==> config.mk <==
export PLATFORM = asap7
export DESIGN_NAME = seven_segment_scan_n
export DESIGN_NICKNAME = d
export VERILOG_FILES = /design/src/rtl/seven_segment_scan_n.sv
export SDC_FILE = /design/constraint.sdc
export NUM_CORES = 1
export LEC_CHECK = 0
export CORE_MARGIN = 1.5
export CORE_UTILIZATION = 35
export CORNER = BC
export CTS_BUF_LIST = BUFx8_ASAP7_75t_R
export CTS_CLUSTER_SIZE = 12
export DETAILED_ROUTE_END_ITERATION = 8
export DONT_BUFFER_PORTS = 1
export PLACE_DENSITY = 0.51
export SYNTH_ARGS = -nofsm -noshare
export SYNTH_HDL_FRONTEND = slang
export SYNTH_SLANG_ARGS = --single-unit
==> constraint.sdc <==
# times in ps, capacitances in fF
create_clock -name clk -period 530 [get_ports clk]
set_input_delay 0 -clock clk [delete_from_list [all_inputs] [get_ports clk]]
set_output_delay 0 -clock clk [all_outputs]
set_load 2 [all_outputs]
==> src/rtl/seven_segment_scan_n.sv <==
// Time-multiplexed driver for DIGITS common-anode seven-segment digits.
// A free-running prescaler sets the slot length. Inputs are captured once per
// frame, so every digit of a frame comes from the same sample. Optional
// leading-zero blanking and 16-level PWM brightness are included.
//
// state (idx) | meaning
// ------------+-----------------------------------------------
// 0           | rightmost digit slot; the new frame snapshot is taken here
// 1..DIGITS-1 | digit slots in increasing significance
// reset value | DIGITS-1, so the first tick wraps into digit 0
module seven_segment_scan_n #(
    parameter int DIGITS = 4,
    parameter int DIV_W  = 17
) (
    input  logic                  clk,
    input  logic                  reset,
    input  logic [4*DIGITS-1:0]   bcd_in,
    input  logic [DIGITS-1:0]     dp_in,
    input  logic                  lz_en,
    input  logic [3:0]            brightness,
    output logic [DIGITS-1:0]     DIGIT,
    output logic [6:0]            DISPLAY,
    output logic                  DP
);

    localparam int IW = (DIGITS > 1) ? $clog2(DIGITS) : 1;

    logic [DIV_W-1:0]    cnt;
    logic [DIV_W-1:0]    cnt_nxt;
    logic [IW-1:0]       idx;
    logic [IW-1:0]       idx_nxt;
    logic                tick;
    logic                wrap;
    logic                active;

    logic [4*DIGITS-1:0] snap_bcd;
    logic [DIGITS-1:0]   snap_dp;
    logic                snap_lz;

    logic [4*DIGITS-1:0] frm_bcd;
    logic [DIGITS-1:0]   frm_dp;
    logic                frm_lz;

    logic [3:0]          dv [DIGITS];
    logic [DIGITS-1:0]   zrun;
    logic [DIGITS-1:0]   sel_nxt;
    logic [3:0]          v_sel;
    logic                blank_sel;
    logic                dp_sel;
    logic                pwm_on;

    // Seven-segment decode, {a..g}, active-low; 10 is a dash, 11..15 are blank.
    function automatic logic [6:0] seg_decode(input logic [3:0] v);
        logic [6:0] s;
        case (v)
            4'd0:    s = 7'b0000001;
            4'd1:    s = 7'b1001111;
            4'd2:    s = 7'b0010010;
            4'd3:    s = 7'b0000110;
            4'd4:    s = 7'b1001100;
            4'd5:    s = 7'b0100100;
            4'd6:    s = 7'b0100000;
            4'd7:    s = 7'b0001111;
            4'd8:    s = 7'b0000000;
            4'd9:    s = 7'b0000100;
            4'd10:   s = 7'b1111110;
            default: s = 7'b1111111;
        endcase
        return s;
    endfunction

    assign cnt_nxt = cnt + DIV_W'(1);
    assign tick    = &cnt;
    assign wrap    = tick && (idx == IW'(DIGITS - 1));
    assign idx_nxt = tick ? (wrap ? '0 : idx + IW'(1)) : idx;

    // On the wrap tick, digit 0 is built from the live inputs being captured.
    assign frm_bcd = wrap ? bcd_in : snap_bcd;
    assign frm_dp  = wrap ? dp_in  : snap_dp;
    assign frm_lz  = wrap ? lz_en  : snap_lz;

    // Brightness is compared against the slot phase the next cycle will have.
    assign pwm_on = (brightness == 4'hF) || (cnt_nxt[DIV_W-1 -: 4] < brightness);

    // Selects the digit value, blanking state and decimal point for the next slot.
    always_comb begin
        zrun      = '0;
        sel_nxt   = '0;
        v_sel     = 4'h0;
        blank_sel = 1'b0;
        dp_sel    = 1'b0;
        for (int k = 0; k < DIGITS; k++) begin
            dv[k] = frm_bcd[4*k +: 4];
        end
        zrun[DIGITS-1] = (dv[DIGITS-1] == 4'h0);
        for (int k = DIGITS - 2; k >= 0; k--) begin
            zrun[k] = (dv[k] == 4'h0) && zrun[k+1];
        end
        for (int k = 0; k < DIGITS; k++) begin
            if (idx_nxt == IW'(k)) begin
                sel_nxt[k] = 1'b1;
                v_sel      = dv[k];
                blank_sel  = frm_lz && (k != 0) && zrun[k];
                dp_sel     = frm_dp[k];
            end
        end
    end

    // Prescaler, slot index and the per-frame input snapshot.
    always_ff @(posedge clk) begin
        if (!reset) begin
            cnt      <= '0;
            idx      <= IW'(DIGITS - 1);
            snap_bcd <= '0;
            snap_dp  <= '0;
            snap_lz  <= 1'b0;
            active   <= 1'b0;
        end else begin
            cnt <= cnt_nxt;
            idx <= idx_nxt;
            if (tick) begin
                active <= 1'b1;
            end
            if (wrap) begin
                snap_bcd <= bcd_in;
                snap_dp  <= dp_in;
                snap_lz  <= lz_en;
            end
        end
    end

    // Pin registers: segments load per slot, the digit enable is re-gated every cycle.
    always_ff @(posedge clk) begin
        if (!reset) begin
            DIGIT   <= '1;
            DISPLAY <= 7'h7F;
            DP      <= 1'b1;
        end else begin
            if (tick) begin
                DISPLAY <= blank_sel ? 7'h7F : seg_decode(v_sel);
                DP      <= ~dp_sel;
            end
            DIGIT <= ((active || tick) && pwm_on) ? ~sel_nxt : '1;
        end
    end

endmodule

Yosys cells after proc, flatten, opt, wreduce, memory -nomap -nowiden
Memories as Yosys holds them, arrays and structs flattened. Index checks and enable logic that the tools add are counted. W data, S select, Z words.

Flip-flop bits (word level): 53. ROM bits: 112. Word-level logic and storage cells: 56. Output and inout bits: 12. Memories: 1. Input port bits: 27.

Bitwise logic cells: 2. Muxes and demuxes: 21. Magnitude comparators: 1. Reductions and logical operators: 15. Add/sub/neg operators: 2. Equal/unequal tests: 5.

Memories: (name not given) (words 16, bits a word 7, read ports 1, clocked after memory_dff 0, wr ports 0, RTL line 55) `case (v)`.

Operator list (number): $mux W4 (5); $add A17 B1 Y17 const B (1); $reduce_and A17 Y1 (1); $mux W16 (1); $logic_not A4 Y1 (3); $mux W1 (12); $logic_and A1 B1 Y1 (7); $mux W7 (1); $eq A2 B2 Y1 const B (3); $eq A4 B4 Y1 const B (1); $lt A4 B4 Y1 (1); $mux W2 (2); $not A4 Y4 (1); $add A2 B1 Y2 const B (1); $eq A2 B1 Y1 const B (1); $logic_not A2 Y1 (1); $logic_or A1 B1 Y1 (2); $reduce_and A2 Y1 (1); $not A1 Y1 (1).

Depth between registers and ports, before layout
Gate-level depths: netlist of the first run.

Word-level depth: 11. Mapped depth: 12. Gate-level depth less buffers: 9.

Worst setup path after synthesis of the first run
No wires, ideal clock.

Path type: reg2reg. Start: register cnt[0]. End: register DISPLAY[1]. Setup slack: 210.8 ps. Stages on the path, launching flop included: 12. Library setup time: 15.2 ps. Data required time: 514.8 ps. Buffers on the path: 2. Clock period less this slack: 319.2 ps. Arrival: 304.0 ps. Path through: DFFHQNx1 > OR5x1 > BUFx3 > OR4x1 > BUFx6f > OR5x1 > AO221x1 > AND5x2 > AO21x1 > OA21x2 > OA211x2 > NOR2x2.

Cells in the longest elaborated chain, start to end: 11. Elaborated cells on any way between the ends: 27. Those cells by class: eq/ne: 3; mux: 12; reduce/logical: 11; memory: 1.

RTL lines: start, declared (RTL line 28) `logic [DIV_W-1:0] cnt;`; start signal, assigned (RTL line 119) `cnt <= cnt_nxt;`; $reduce_and A17 Y1 * (RTL line 73) `assign tick = &cnt;`; $logic_and A1 B1 Y1 (RTL line 74) `assign wrap = tick && (idx == IW'(DIGITS - 1));`; $mux W2 / $mux W16 (equally long branches); $mux W2 (tied with other cells) (RTL line 75) `assign idx_nxt = tick ? (wrap ? '0 : idx + IW'(1)) : idx;`; $logic_not A2 Y1 / $logic_and A1 B1 Y1 (equally long branches) (RTL line 100, 97); $mux W4 / $logic_and A1 B1 Y1 (equally long branches) (RTL line 100, 97); $mux W4 / $logic_and A1 B1 Y1 (equally long branches) (RTL line 100, 103); $mux W4 / $mux W1 (equally long branches) (2 in a row) (RTL line 100) `if (idx_nxt == IW'(k)) begin`; $mem_v2 Z16 W7 / $mux W1 (equally long branches); $mux W7 (RTL line 140) `DISPLAY <= blank_sel ? 7'h7F : seg_decode(v_sel);`; end signal, assigned (RTL line 140); end, declared (RTL line 22) `output logic [6:0] DISPLAY,`.

Mark *: on every way between the ends. The rest lies on a longest branch, timed or not. A chain may end at the register's enable or synchronous reset.

Final worst setup path of the first run
Start: register cnt[13]. End: register DISPLAY[6].

The elaborated chain is that of the path after synthesis.

==> key figures, run 1 <==
Run status
  – Status: complete, no violations

Drt
  – DRT Pass-1 Iters: 4
  – Iteration-0 DRC Markers: 102
  – # DRC: 0
  – Routed via count: 3042
  – Routed Antenna Nets: 0
  – Drt wl/cell: 1.944 µm
  – Drt via density: 6.760
  – Routed WL: 875 µm

STA
  – RSZ-0062 raised after global routing: no
  – Min cycle time layout: 382.1 ps
  – Clock Skew: 2.453 ps
  – Fmax: 2.617 GHz
  – Final Hold Viols: 0
  – Final Slew Violations: 0
  – Final Cycle Share: 72.10%
  – Worst-Margin Slew: 141.2 ps
  – Final setup TNS: 0 ps
  – Worst slew margin: 55.89%
  – Final setup viols: 0

Power and ir drop
  – Leak: 30.33 nW
  – Int Pwr: 0.0002192 W
  – Maximum vdd ir drop: 2.697 mV
  – Power Dens Cells: 5689 mW/mm²
  – Sw frac: 20.95%
  – Psw: 0.00005811 W
  – Clock Power Share: 40.0%
  – Comb power frac: 5.0%
  – Sequential power share: 54.9%

Setup path
  – R2r setup slk: 148 ps
  – Data arrival, critical path: 413 ps
  – CP startpoint: cnt[13]
  – Crit end category: register
  – Max incr delay on CP: 58 ps
  – Crit-path max FO: 13
  – Data required, critical path: 561 ps
  – CP max-delay cell: OR3x1
  – Crit path kind: reg -> reg
  – CP Launch Type: register
  – CP cell instances: OR5x1 -> OR3x1 -> NOR3x1 -> AO221x1 -> AND4x1 -> XNOR2x2 -> OR2x2 -> AND3x1 -> OAI21x1 -> BUFx2
  – Reg-to-reg startpoint: cnt[13]

Clock network
  – Num CTS Buffers: 5
  – Postcts setup bufs: 0
  – Clk root buf: BUFx8
  – CTS tree: done
  – PostCTS Resize Cnt: 0
  – Worst-path clk slew: 15 ps
  – Clock buffer depth: 2
  – Hold_buf cts: 61
  – Worst-Skew Late Latency: 39 ps
  – H-Tree Depth: 2
  – CTS Sinks: 53

GRT
  – GRT Resource Usage Total: 5.401%
  – Vias in the first global route: 2836
  – First-pass GRT wire length: 1359 µm
  – Total gr overflow: 0
  – Largest net degree at the start of global routing: 33

Synth
  – Mapped Area: 42.18 µm²
  – Flops & latches, synth: 53
  – Net count after synthesis: 347
  – Yosys top cell area share: 36.64%
  – Syn Inst Count: 320
  – Post-synth cell types: 31
  – Largest area contributor in the netlist: DFFHQNx1
  – Synth Area per Inst: 0.1318 µm²
  – Sequential fraction of the synthesis area: 36.64%
  – Yosys warns: 1
  – Ranking of synthesized cells by area: DFFHQNx1 (37%), OA31x2 (5.7%), NAND2x1 (5.6%)

Final layout
  – Ratio of cells with drive above 1 in the final layout: 36.76%
  – Combined area of the multi-input logic cells: 23.52 µm²
  – Filler instances: 626
  – Final Util: 41.18%
  – Register area: 15.45 µm²
  – Fin nets: 396
  – Layout area overhead: 15.59%
  – ANT cells: 0

Worst hold path
  – Hold Crit Class: in -> reg
  – Hold wc startpoint: bcd_in[11]

Floorplanning
  – Die X: 13.98 µm
  – Die H: 13.98 µm
  – I/O pins: 39
  – Standard-cell rows: 40
  – DIE AREA: 195.4 µm²
  – Core area: 118.4 µm²
  – Initial Utilization: 35.63%

Placement
  – I/O Buffers: 0
  – HPWL Detailed: 609.8 µm
  – RD Place Congestion: 0.5345

Run
  – Number of max-cap violations: 0
## per-stage QoR
stage / worst slack [ps] / std cells / cell area [µm²] / hold WS (ps) / total power (W)
floorplan: 210.8 / 320 / 42.18 / 5.168 / 0.0001648
detailed placement: 161.2 / 381 / 43.03 / -0.6812 / 0.0001636
finish: 147.9 / 450 / 48.76 / 0.7803 / 0.0002774
CTS: 152.0 / 450 / 48.76 / 0.5207 / 0.0002795
global route: 138.5 / 450 / 48.76 / 1.093 / 0.0002837
global placement: 167.0 / 381 / 43.03 / -0.8139 / 0.0001636
## layout by cell type, fill, tap and decap left out, types with 11 or more instances in the layout
cell,count
INVx1,34
AND3x1,20
BUFx2,61
DFFHQNx1,53
OR2x2,16
AO21x1,12
NOR2x1,11
NAND2x1,27
OA31x2,11
AND2x2,15
OR4x1,14
OR3x1,14
## worst max-delay path, delay by kind of cell (launching register included)
kind | cells | cell delay (ps)
compound gates | 2 | 43
simple gates | 6 | 229
xor+xnor | 1 | 30
flops | 1 | 51
buf+inv | 1 | 16
## kinds of logic after synthesis
family	synth area share, %
flops	36.64
simple gates	32.08
xor+xnor	1.521
buf+inv	7.605
compound gates	21.53
fa+ha+maj	0.6222
## routing by layer
metal / track usage [%] / wire length, µm / vias to the layer above
M6: 0 / 0 / 0
M2: 11.97 / 367 / 1663
M7: 0 / 0 / -
M4: 1.902 / 57 / 28
M3: 10.58 / 418 / 131
M1: - / - / 1220
M5: 1.849 / 32 / 0
## flip-flops by register name (all words and copies together), names as in the netlist
signal and cells:
cnt 17, snap_bcd 16, DISPLAY 7, DIGIT 4
snap_dp 4, idx 2, DP 1, active 1
snap_lz 1
## path summary, 6_finish.rpt
check / depth (start not counted) / to
max: 10 / DISPLAY[6]
min: 5 / snap_bcd[11]
max reg2reg: 10 / DISPLAY[6]
min reg2reg: 1 / active
## Yosys cell counts
| library cell | number |
|---|---|
| NAND2x1 | 27 |
| OR3x1 | 14 |
| OA21x2 | 4 |
| NOR2x2 | 2 |
| INVx1 | 34 |
| XNOR2x2 | 3 |
| OR5x1 | 4 |
| BUFx2 | 16 |
| OR4x1 | 14 |
| BUFx3 | 3 |
| AOI21x1 | 10 |
| AOI211x1 | 6 |
| AND3x1 | 20 |
| OAI21x1 | 7 |
| AND4x1 | 9 |
| NOR3x1 | 2 |
| NAND3x1 | 1 |
| AND5x1 | 3 |
| OA31x2 | 11 |
| MAJx2 | 2 |
| OA211x2 | 8 |
| OR2x2 | 16 |
| NOR2x1 | 11 |
| AND5x2 | 2 |
| AO221x1 | 7 |
| BUFx6f | 2 |
| AO31x2 | 1 |
| AND2x2 | 15 |
| AO21x1 | 12 |
| XOR2x2 | 1 |
| DFFHQNx1 | 53 |
## power by group through the flow
stage / Combinational (W) / Clock (W) / Sequential [W]
finish: 0.0000139 / 0.000111 / 0.000152
global route: 0.0000148 / 0.000117 / 0.000152
CTS: 0.0000142 / 0.000113 / 0.000152
detailed placement: 0.00000605 / 0 / 0.000158
global placement: 0.00000602 / 0 / 0.000158
floorplan: 0.00000739 / 0 / 0.000157
## area by class of cell
class / instances / share of cell area, %
clock inverters: 1 / 0.1196
flip-flops and latches: 53 / 31.70
well taps: 80 / 4.785
repair buffers: 63 / 9.599
multi-input cells: 212 / 48.24
clock buffers: 7 / 2.512
inverters: 34 / 3.050
(Power assumes the default switching activity.)
==> run 2, diff against run 1 <==
--- a/config.mk
+++ b/config.mk
@@ -12,7 +12,7 @@
 export CTS_CLUSTER_SIZE = 12
 export DETAILED_ROUTE_END_ITERATION = 8
 export DONT_BUFFER_PORTS = 1
-export PLACE_DENSITY = 0.51
+export PLACE_DENSITY = 0.53
 export SYNTH_ARGS = -nofsm -noshare
 export SYNTH_HDL_FRONTEND = slang
 export SYNTH_SLANG_ARGS = --single-unit
==> constraint.sdc (replaced) <==
# times in ps, capacitances in fF
create_clock -name clk -period 340 [get_ports clk]
set_input_delay 0 -clock clk [delete_from_list [all_inputs] [get_ports clk]]
set_output_delay 0 -clock clk [all_outputs]
set_load 2 [all_outputs]
==> run 2 against run 1 <==
Clock power up 41%. Register-to-register slack lost 130 ps. Worst hold slack lost 0.062 ps. Sequential power grew 56%. Combinational power grew 63%. Via count fell by 0.66%. Sequential cell count unchanged. Count of clock-buffer cells in the layout decreased by 1. Final cell count grew 2.7%. Non-clock buffer count up 13. Core utilization grew 0.84 points. First-iteration DRC count decreased by 16%.
==> key figures, run 2 (synthesis results as in run 1) <==
GRT
  – Gr busiest metal: M2
  – GR M2 Demand/Resource: 12.25% (+0.28 points)
  – Vias in the first global route: 2898 (+2.2%)
  – GRT Resource Usage Total: 5.618% (+0.22 points)
  – First-pass GRT wire length: 1402 µm (+3.2%)
  – Total gr overflow: 0 (unchanged)
  – M3 usage: 11.17% (+0.59 points)
  – M4 Use GR: 2.225% (+0.32 points)
  – Largest net degree at the start of global routing: 33 (unchanged)

STA
  – Final setup TNS: 0 ps (unchanged)
  – Final Cycle Share: 95.36% (+23 points)
  – Worst slew margin: 55.26% (-0.63 points)
  – Final Slew Violations: 0 (unchanged)
  – Worst-Margin Slew: 143.2 ps (+2.026 ps)
  – Clock Skew: 2.409 ps (-0.04372 ps)
  – Final Hold Viols: 0 (unchanged)
  – Fmax: 3.084 GHz (+18%)
  – Min cycle time layout: 324.2 ps (-57.89 ps)
  – RSZ-0062 raised after global routing: no
  – Final setup viols: 0 (unchanged)

Run
  – Number of max-cap violations: 0 (unchanged)

Placement
  – HPWL Detailed: 641.4 µm (+5.2%)
  – RD Place Congestion: 0.5378 (+0.62%)
  – I/O Buffers: 0 (unchanged)

Setup path
  – Crit path kind: reg -> reg
  – Data required, critical path: 373 ps (-188 ps)
  – Reg-to-reg startpoint: cnt[1]
  – CP max-delay cell: AND4x1
  – Crit end category: register
  – Data arrival, critical path: 357 ps (-56 ps)
  – Buf/Inv on CP: 2 (+1)
  – CP cell instances: OR5x1 -> BUFx3 -> NOR3x1 -> AND4x1 -> OR4x1 -> AND5x2 -> XNOR2x2 -> OR2x2 -> AND3x1 -> OAI21x1 -> BUFx2
  – Max incr delay on CP: 50 ps (-7 ps)
  – Crit-path max FO: 12 (-1)
  – Worst r2r path cells: 11 (+1)
  – CP Launch Type: register
  – Crit-path leading delay family: simple AND/OR/NAND/NOR gates
  – R2r setup slk: 16 ps (-132 ps)
  – Worst flop-to-flop path endpoint: DISPLAY[6]

Floorplanning
  – Core area: 118.4 µm² (unchanged)
  – Die H: 13.98 µm (unchanged)
  – Standard-cell rows: 40 (unchanged)
  – Die X: 13.98 µm (unchanged)
  – Initial Utilization: 35.63% (unchanged)
  – DIE AREA: 195.4 µm² (unchanged)
  – I/O pins: 39 (unchanged)

Clock network
  – H-Tree Depth: 2 (unchanged)
  – CTS tree: done
  – Num CTS Buffers: 5 (unchanged)
  – Postcts setup bufs: 0 (unchanged)
  – Worst-path clk slew: 17 ps (+3 ps)
  – Clock buffer depth: 2 (unchanged)
  – Worst-Skew Late Latency: 38 ps (about the same)
  – Clk root buf: BUFx8
  – CTS Sinks: 53 (unchanged)

Final layout
  – Registers with the most flip-flops: cnt (17), snap_bcd (16), DISPLAY (7)
  – Commonest cells after routing, fill and taps aside: BUFx2 (62), DFFHQNx1 (53), INVx1 (35)
  – Final Util: 42.02% (+0.84 points)
  – Layout area overhead: 17.94%
  – Max FFs per register: 17 (unchanged)
  – Largest reg by FF count: cnt
  – ANT cells: 0 (unchanged)
  – Commonest non-fill, non-tap cell in the layout: BUFx2
  – Filler instances: 590 (-5.8%)
  – Fin nets: 409 (+3.3%)
  – Ratio of cells with drive above 1 in the final layout: 38.48% (+1.7 points)

Drt
  – Iteration-0 DRC Markers: 86 (-16%)
  – Drt wl/cell: 1.942 µm (-0.15%)
  – Routed WL: 897 µm (+2.5%)
  – Routed via count: 3022 (-0.66%)
  – DRT Pass-1 Iters: 4 (unchanged)
  – Drt via density: 6.541 (-3.2%)
  – Routed Antenna Nets: 0 (unchanged)
  – # DRC: 0 (unchanged)

Worst hold path
  – Hold wc startpoint: bcd_in[11]
  – WHS Endpoint: snap_bcd[11]
  – Min-Delay Path Depth: 5 (unchanged)
  – Hold Crit Class: in -> reg

Run status
  – Status: complete, no violations

Power and ir drop
  – Leak: 32.12 nW (+5.9%)
  – Power Dens Cells: 8371 mW/mm² (+47%)
  – Maximum vdd ir drop: 4.485 mV (+66%)
-- run 2: cell count changes in the layout (fill, tap and decap cells not counted), sizes merged --
cell  before  now
BUF       70   82
-- run 2: power breakdown --
group	internal [W]	leakage [nW]	switching, W
Combinational	0.0000120	23.0	0.0000107
Clock	0.0000808	0.930	0.0000759
Sequential	0.000236	8.15	0.00000116
-- run 2: metrics by stage --
step                 power, W  cells  hold slack, ps  area, µm²  worst slack (ps)
finish              0.0004164    462          0.7187      49.75             15.78
global route        0.0004273    462          0.7620      49.75             6.860
global placement    0.0002554    393          -1.635      44.13             22.04
floorplan           0.0002569    320           5.168      42.18             20.78
detailed placement  0.0002554    393          -1.670      44.13             20.52
CTS                 0.0004201    462          0.1715      49.75             16.94
-- run 2: worst reg2reg max path: cells and delay by family, from the launching register on --
family	cells	stage delay, ps
compound gates	1	9
xor+xnor	1	28
buf+inv	2	35
flops	1	46
simple gates	7	200
-- run 2: worst max-delay path by stage --
stage            from    endpoint  slack [ps]  depth (start not counted)
2_1_floorplan  cnt[0]  DISPLAY[1]          21                         11
3_5_place_dp   cnt[7]    DIGIT[1]          21                         10
5_1_grt        cnt[1]  DISPLAY[6]           7                         11
3_3_place_gp   cnt[1]    DIGIT[1]          22                         10
6_report       cnt[1]  DISPLAY[6]          16                         11
4_1_cts        cnt[1]  DISPLAY[6]          17                         11
-- run 2: final cells by class --
| cell class | instances | area (µm²) | share of cell area (%) |
|---|---|---|---|
| clock buffers | 6 | 1.050 | 2.110 |
| clock inverters | 1 | 0.04374 | 0.08792 |
| inverters | 34 | 1.487 | 2.989 |
| multi-input cells | 212 | 23.52 | 47.27 |
| flip-flops and latches | 53 | 15.45 | 31.07 |
| well taps | 80 | 2.333 | 4.689 |
| repair buffers | 76 | 5.861 | 11.78 |
-- run 2: routing by layer --
layer,routed length [µm],vias up
M7,0,-
M6,0,0
M5,33,0
M4,67,27
M3,426,116
M2,369,1634
M1,-,1245
-- run 2: repair_timing --
action	4_1_cts	5_1_grt
hold buffers	62	0
endpoints found under the hold margin	46	0
gates resized for setup	0	0
==> run 3, diff against run 2 <==
--- a/config.mk
+++ b/config.mk
@@ -5,14 +5,14 @@
 export SDC_FILE = /design/constraint.sdc
 export NUM_CORES = 1
 export LEC_CHECK = 0
+export BUFFER_PORTS_ARGS = -buffer_cell BUFx2_ASAP7_75t_R
 export CORE_MARGIN = 1.5
 export CORE_UTILIZATION = 35
 export CORNER = BC
 export CTS_BUF_LIST = BUFx8_ASAP7_75t_R
 export CTS_CLUSTER_SIZE = 12
 export DETAILED_ROUTE_END_ITERATION = 8
-export DONT_BUFFER_PORTS = 1
-export PLACE_DENSITY = 0.53
+export PLACE_DENSITY = 0.56
 export SYNTH_ARGS = -nofsm -noshare
 export SYNTH_HDL_FRONTEND = slang
 export SYNTH_SLANG_ARGS = --single-unit
==> run 3 against run 2 <==
The run now ends with negative hold slack unresolved. Global-route usage is 0.23 points lower. Clock power is 6% higher. Sequential share of layout area is 0.82 points lower. Sequential cell count stayed put. First-iteration DRC count is 1.2% lower. Core utilization is 1.1 points higher. Critical path depth is 1 lower.
==> key figures, run 3 (synthesis results as in run 1) <==
Clock network
  – Clock buffer depth: 2 (unchanged)
  – Postcts setup bufs: 0 (unchanged)
  – CTS Sinks: 53 (unchanged)
  – Worst-path clk slew: 15 ps (-2 ps)
  – Worst-Skew Late Latency: 39 ps (about the same)
  – Num CTS Buffers: 5 (unchanged)
  – H-Tree Depth: 2 (unchanged)
  – CTS tree: done
  – Clk root buf: BUFx8

GRT
  – Largest net degree at the start of global routing: 34 (+3.0%)
  – GRT Resource Usage Total: 5.385% (-0.23 points)
  – First-pass GRT wire length: 1385 µm (-1.2%)
  – Vias in the first global route: 2999 (+3.5%)
  – Total gr overflow: 0 (unchanged)

Floorplanning
  – Initial Utilization: 35.63% (unchanged)
  – Standard-cell rows: 40 (unchanged)
  – DIE AREA: 195.4 µm² (unchanged)
  – Core area: 118.4 µm² (unchanged)
  – I/O pins: 39 (unchanged)
  – Die X: 13.98 µm (unchanged)
  – Die H: 13.98 µm (unchanged)

STA
  – RSZ-0062 raised after global routing: no
  – Clock Skew: 2.492 ps (+0.08293 ps)
  – Min cycle time layout: 325.7 ps (+1.432 ps)
  – Fmax: 3.071 GHz (-0.44%)
  – Worst slew margin: 67.46% (+12 points)
  – Final Cycle Share: 95.78% (+0.42 points)
  – Final Hold Viols: 1 (+1)
  – PnR worst setup slack: 14.34 ps (-1.432 ps)
  – Minimum hold slack: -0.7865 ps (-1.505 ps)
  – Final setup viols: 0 (unchanged)
  – Final setup TNS: 0 ps (unchanged)
  – Worst-Margin Slew: 104.1 ps (-39.06 ps)
  – Final Slew Violations: 0 (unchanged)

Final layout
  – Commonest non-fill, non-tap cell in the layout: BUFx2
  – Ratio of cells with drive above 1 in the final layout: 41.50% (+3.0 points)
  – Max FFs per register: 17 (unchanged)
  – Registers with the most flip-flops: cnt (17), snap_bcd (16), DISPLAY (7)
  – Filler instances: 635 (+7.6%)
  – ANT cells: 0 (unchanged)
  – Commonest cells after routing, fill and taps aside: BUFx2 (75), DFFHQNx1 (53), INVx1 (34)
  – Fin nets: 426 (+4.2%)
  – Largest reg by FF count: cnt
  – Layout area overhead: 21.15%

Setup path
  – Crit-path max FO: 11 (-1)
  – Worst r2r path cells: 10 (-1)
  – R2r setup slk: 14 ps (about the same)
  – Data arrival, critical path: 351 ps (-6 ps)
  – Data required, critical path: 366 ps (-7 ps)
  – Crit end category: register
  – Reg-to-reg startpoint: cnt[7]
  – Crit path kind: reg -> reg
  – CP Launch Type: register
  – Worst flop-to-flop path endpoint: DISPLAY[4]

Worst hold path
  – Min-Delay Path Depth: 2 (-3)
  – Hold wc startpoint: reset
  – Hold Crit Class: in -> reg
  – WHS Endpoint: idx[0]

Drt
  – DRT Pass-1 Iters: 4 (unchanged)
  – M3 WL post-DR: 404 µm (-5.2%)
  – Drt via density: 6.521 (-0.31%)
  – M4 WL post-DR: 52 µm (-22%)
  – Iteration-0 DRC Markers: 85 (-1.2%)
  – Routed Antenna Nets: 0 (unchanged)
  – # DRC: 0 (unchanged)
  – Drt wl/cell: 1.771 µm (-8.8%)
  – Routed via count: 3130 (+3.6%)
  – Wire length on M2: 363 µm (-1.6%)
  – Routed WL: 850 µm (-5.2%)

Run status
  – Status: complete, but fails checks
  – Failing checks: negative hold slack

Placement
  – RD Place Congestion: 0.5245 (-2.5%)
  – HPWL Detailed: 637.6 µm (-0.59%)
  – Dpl ws: 15.08 ps (-5.440 ps)
  – I/O Buffers: 38 (+38)

Power and ir drop
  – Final Total Pwr: 0.0004338 W (+4.2%)
  – Power Dens Cells: 8488 mW/mm² (+1.4%)
  – Maximum vdd ir drop: 4.703 mV (+4.9%)
  – Leak: 32.92 nW (+2.5%)

Run
  – Number of max-cap violations: 0 (unchanged)
## run 3: cell count changes in the layout (fill, tap and decap cells not counted)
cell / before / now
BUFx6f: 2 / 1
INVx2: 0 / 1
BUFx2: 62 / 75
INVx1: 35 / 34
BUFx3: 12 / 17
INVx5: 0 / 1
## run 3: layout make-up
| class | instances | area, µm² | share of cell area (%) |
|---|---|---|---|
| Timing Repair Buffer | 93 | 7.100 | 13.89 |
| Clock buffer | 6 | 1.050 | 2.054 |
| Inverter | 34 | 1.487 | 2.910 |
| Clock inverter | 2 | 0.1604 | 0.3138 |
| Multi-Input combinational cell | 212 | 23.52 | 46.02 |
| Tap cell | 80 | 2.333 | 4.565 |
| Sequential cell | 53 | 15.45 | 30.24 |
## run 3: repair_timing
| item | CTS | global route |
|---|---|---|
| hold endpoints to repair | 21 | 0 |
| hold buffers | 37 | 0 |
| gates resized for setup | 0 | 0 |
## run 3: power by group
part	switching, W	internal, W	total, W	leakage [nW]
combinational	0.0000130	0.0000176	0.0000307	23.7
clock	0.0000830	0.0000835	0.000167	1.03
sequential	0.000000771	0.000236	0.000237	8.15
## run 3: worst max-delay path: stages, from the launching register on
cell	delay, ps
DFFHQNx1	45
OR4x1	36
OR4x1	38
BUFx3	27
OA31x2	31
OR4x1	30
AND5x2	31
AO21x1	18
OA21x2	16
OA211x2	28
OAI21x1	9
## run 3: layer usage
metal | part of all wire, % | track usage, % | vias up
M1 | - | - | 1280
M2 | 43 | 12.16 | 1709
M3 | 48 | 10.50 | 114
M4 | 6.1 | 1.679 | 27
M5 | 3.4 | 1.849 | 0
M6 | 0 | 0 | 0
M7 | 0 | 0 | -
## run 3: per-stage QoR
stage                     util [%]  instances  cell area, µm²
final                        43.17        480           51.10
after global routing         43.17        480           51.10
after CTS                    43.17        480           51.10
after detailed placement     39.86        435           47.20
after global placement       39.86        435           47.20
after floorplan                  -        320           42.18
## run 3: worst max-delay path by stage
stage,endpoint,slack [ps],startpoint,cells after the start
floorplan,DISPLAY[1],21,cnt[0],11
global placement,DISPLAY[5],19,cnt[7],10
detailed placement,DISPLAY[5],15,cnt[7],10
CTS,DISPLAY[4],16,cnt[7],10
global route,DISPLAY[4],4,cnt[7],10
finish,DISPLAY[4],14,cnt[7],10
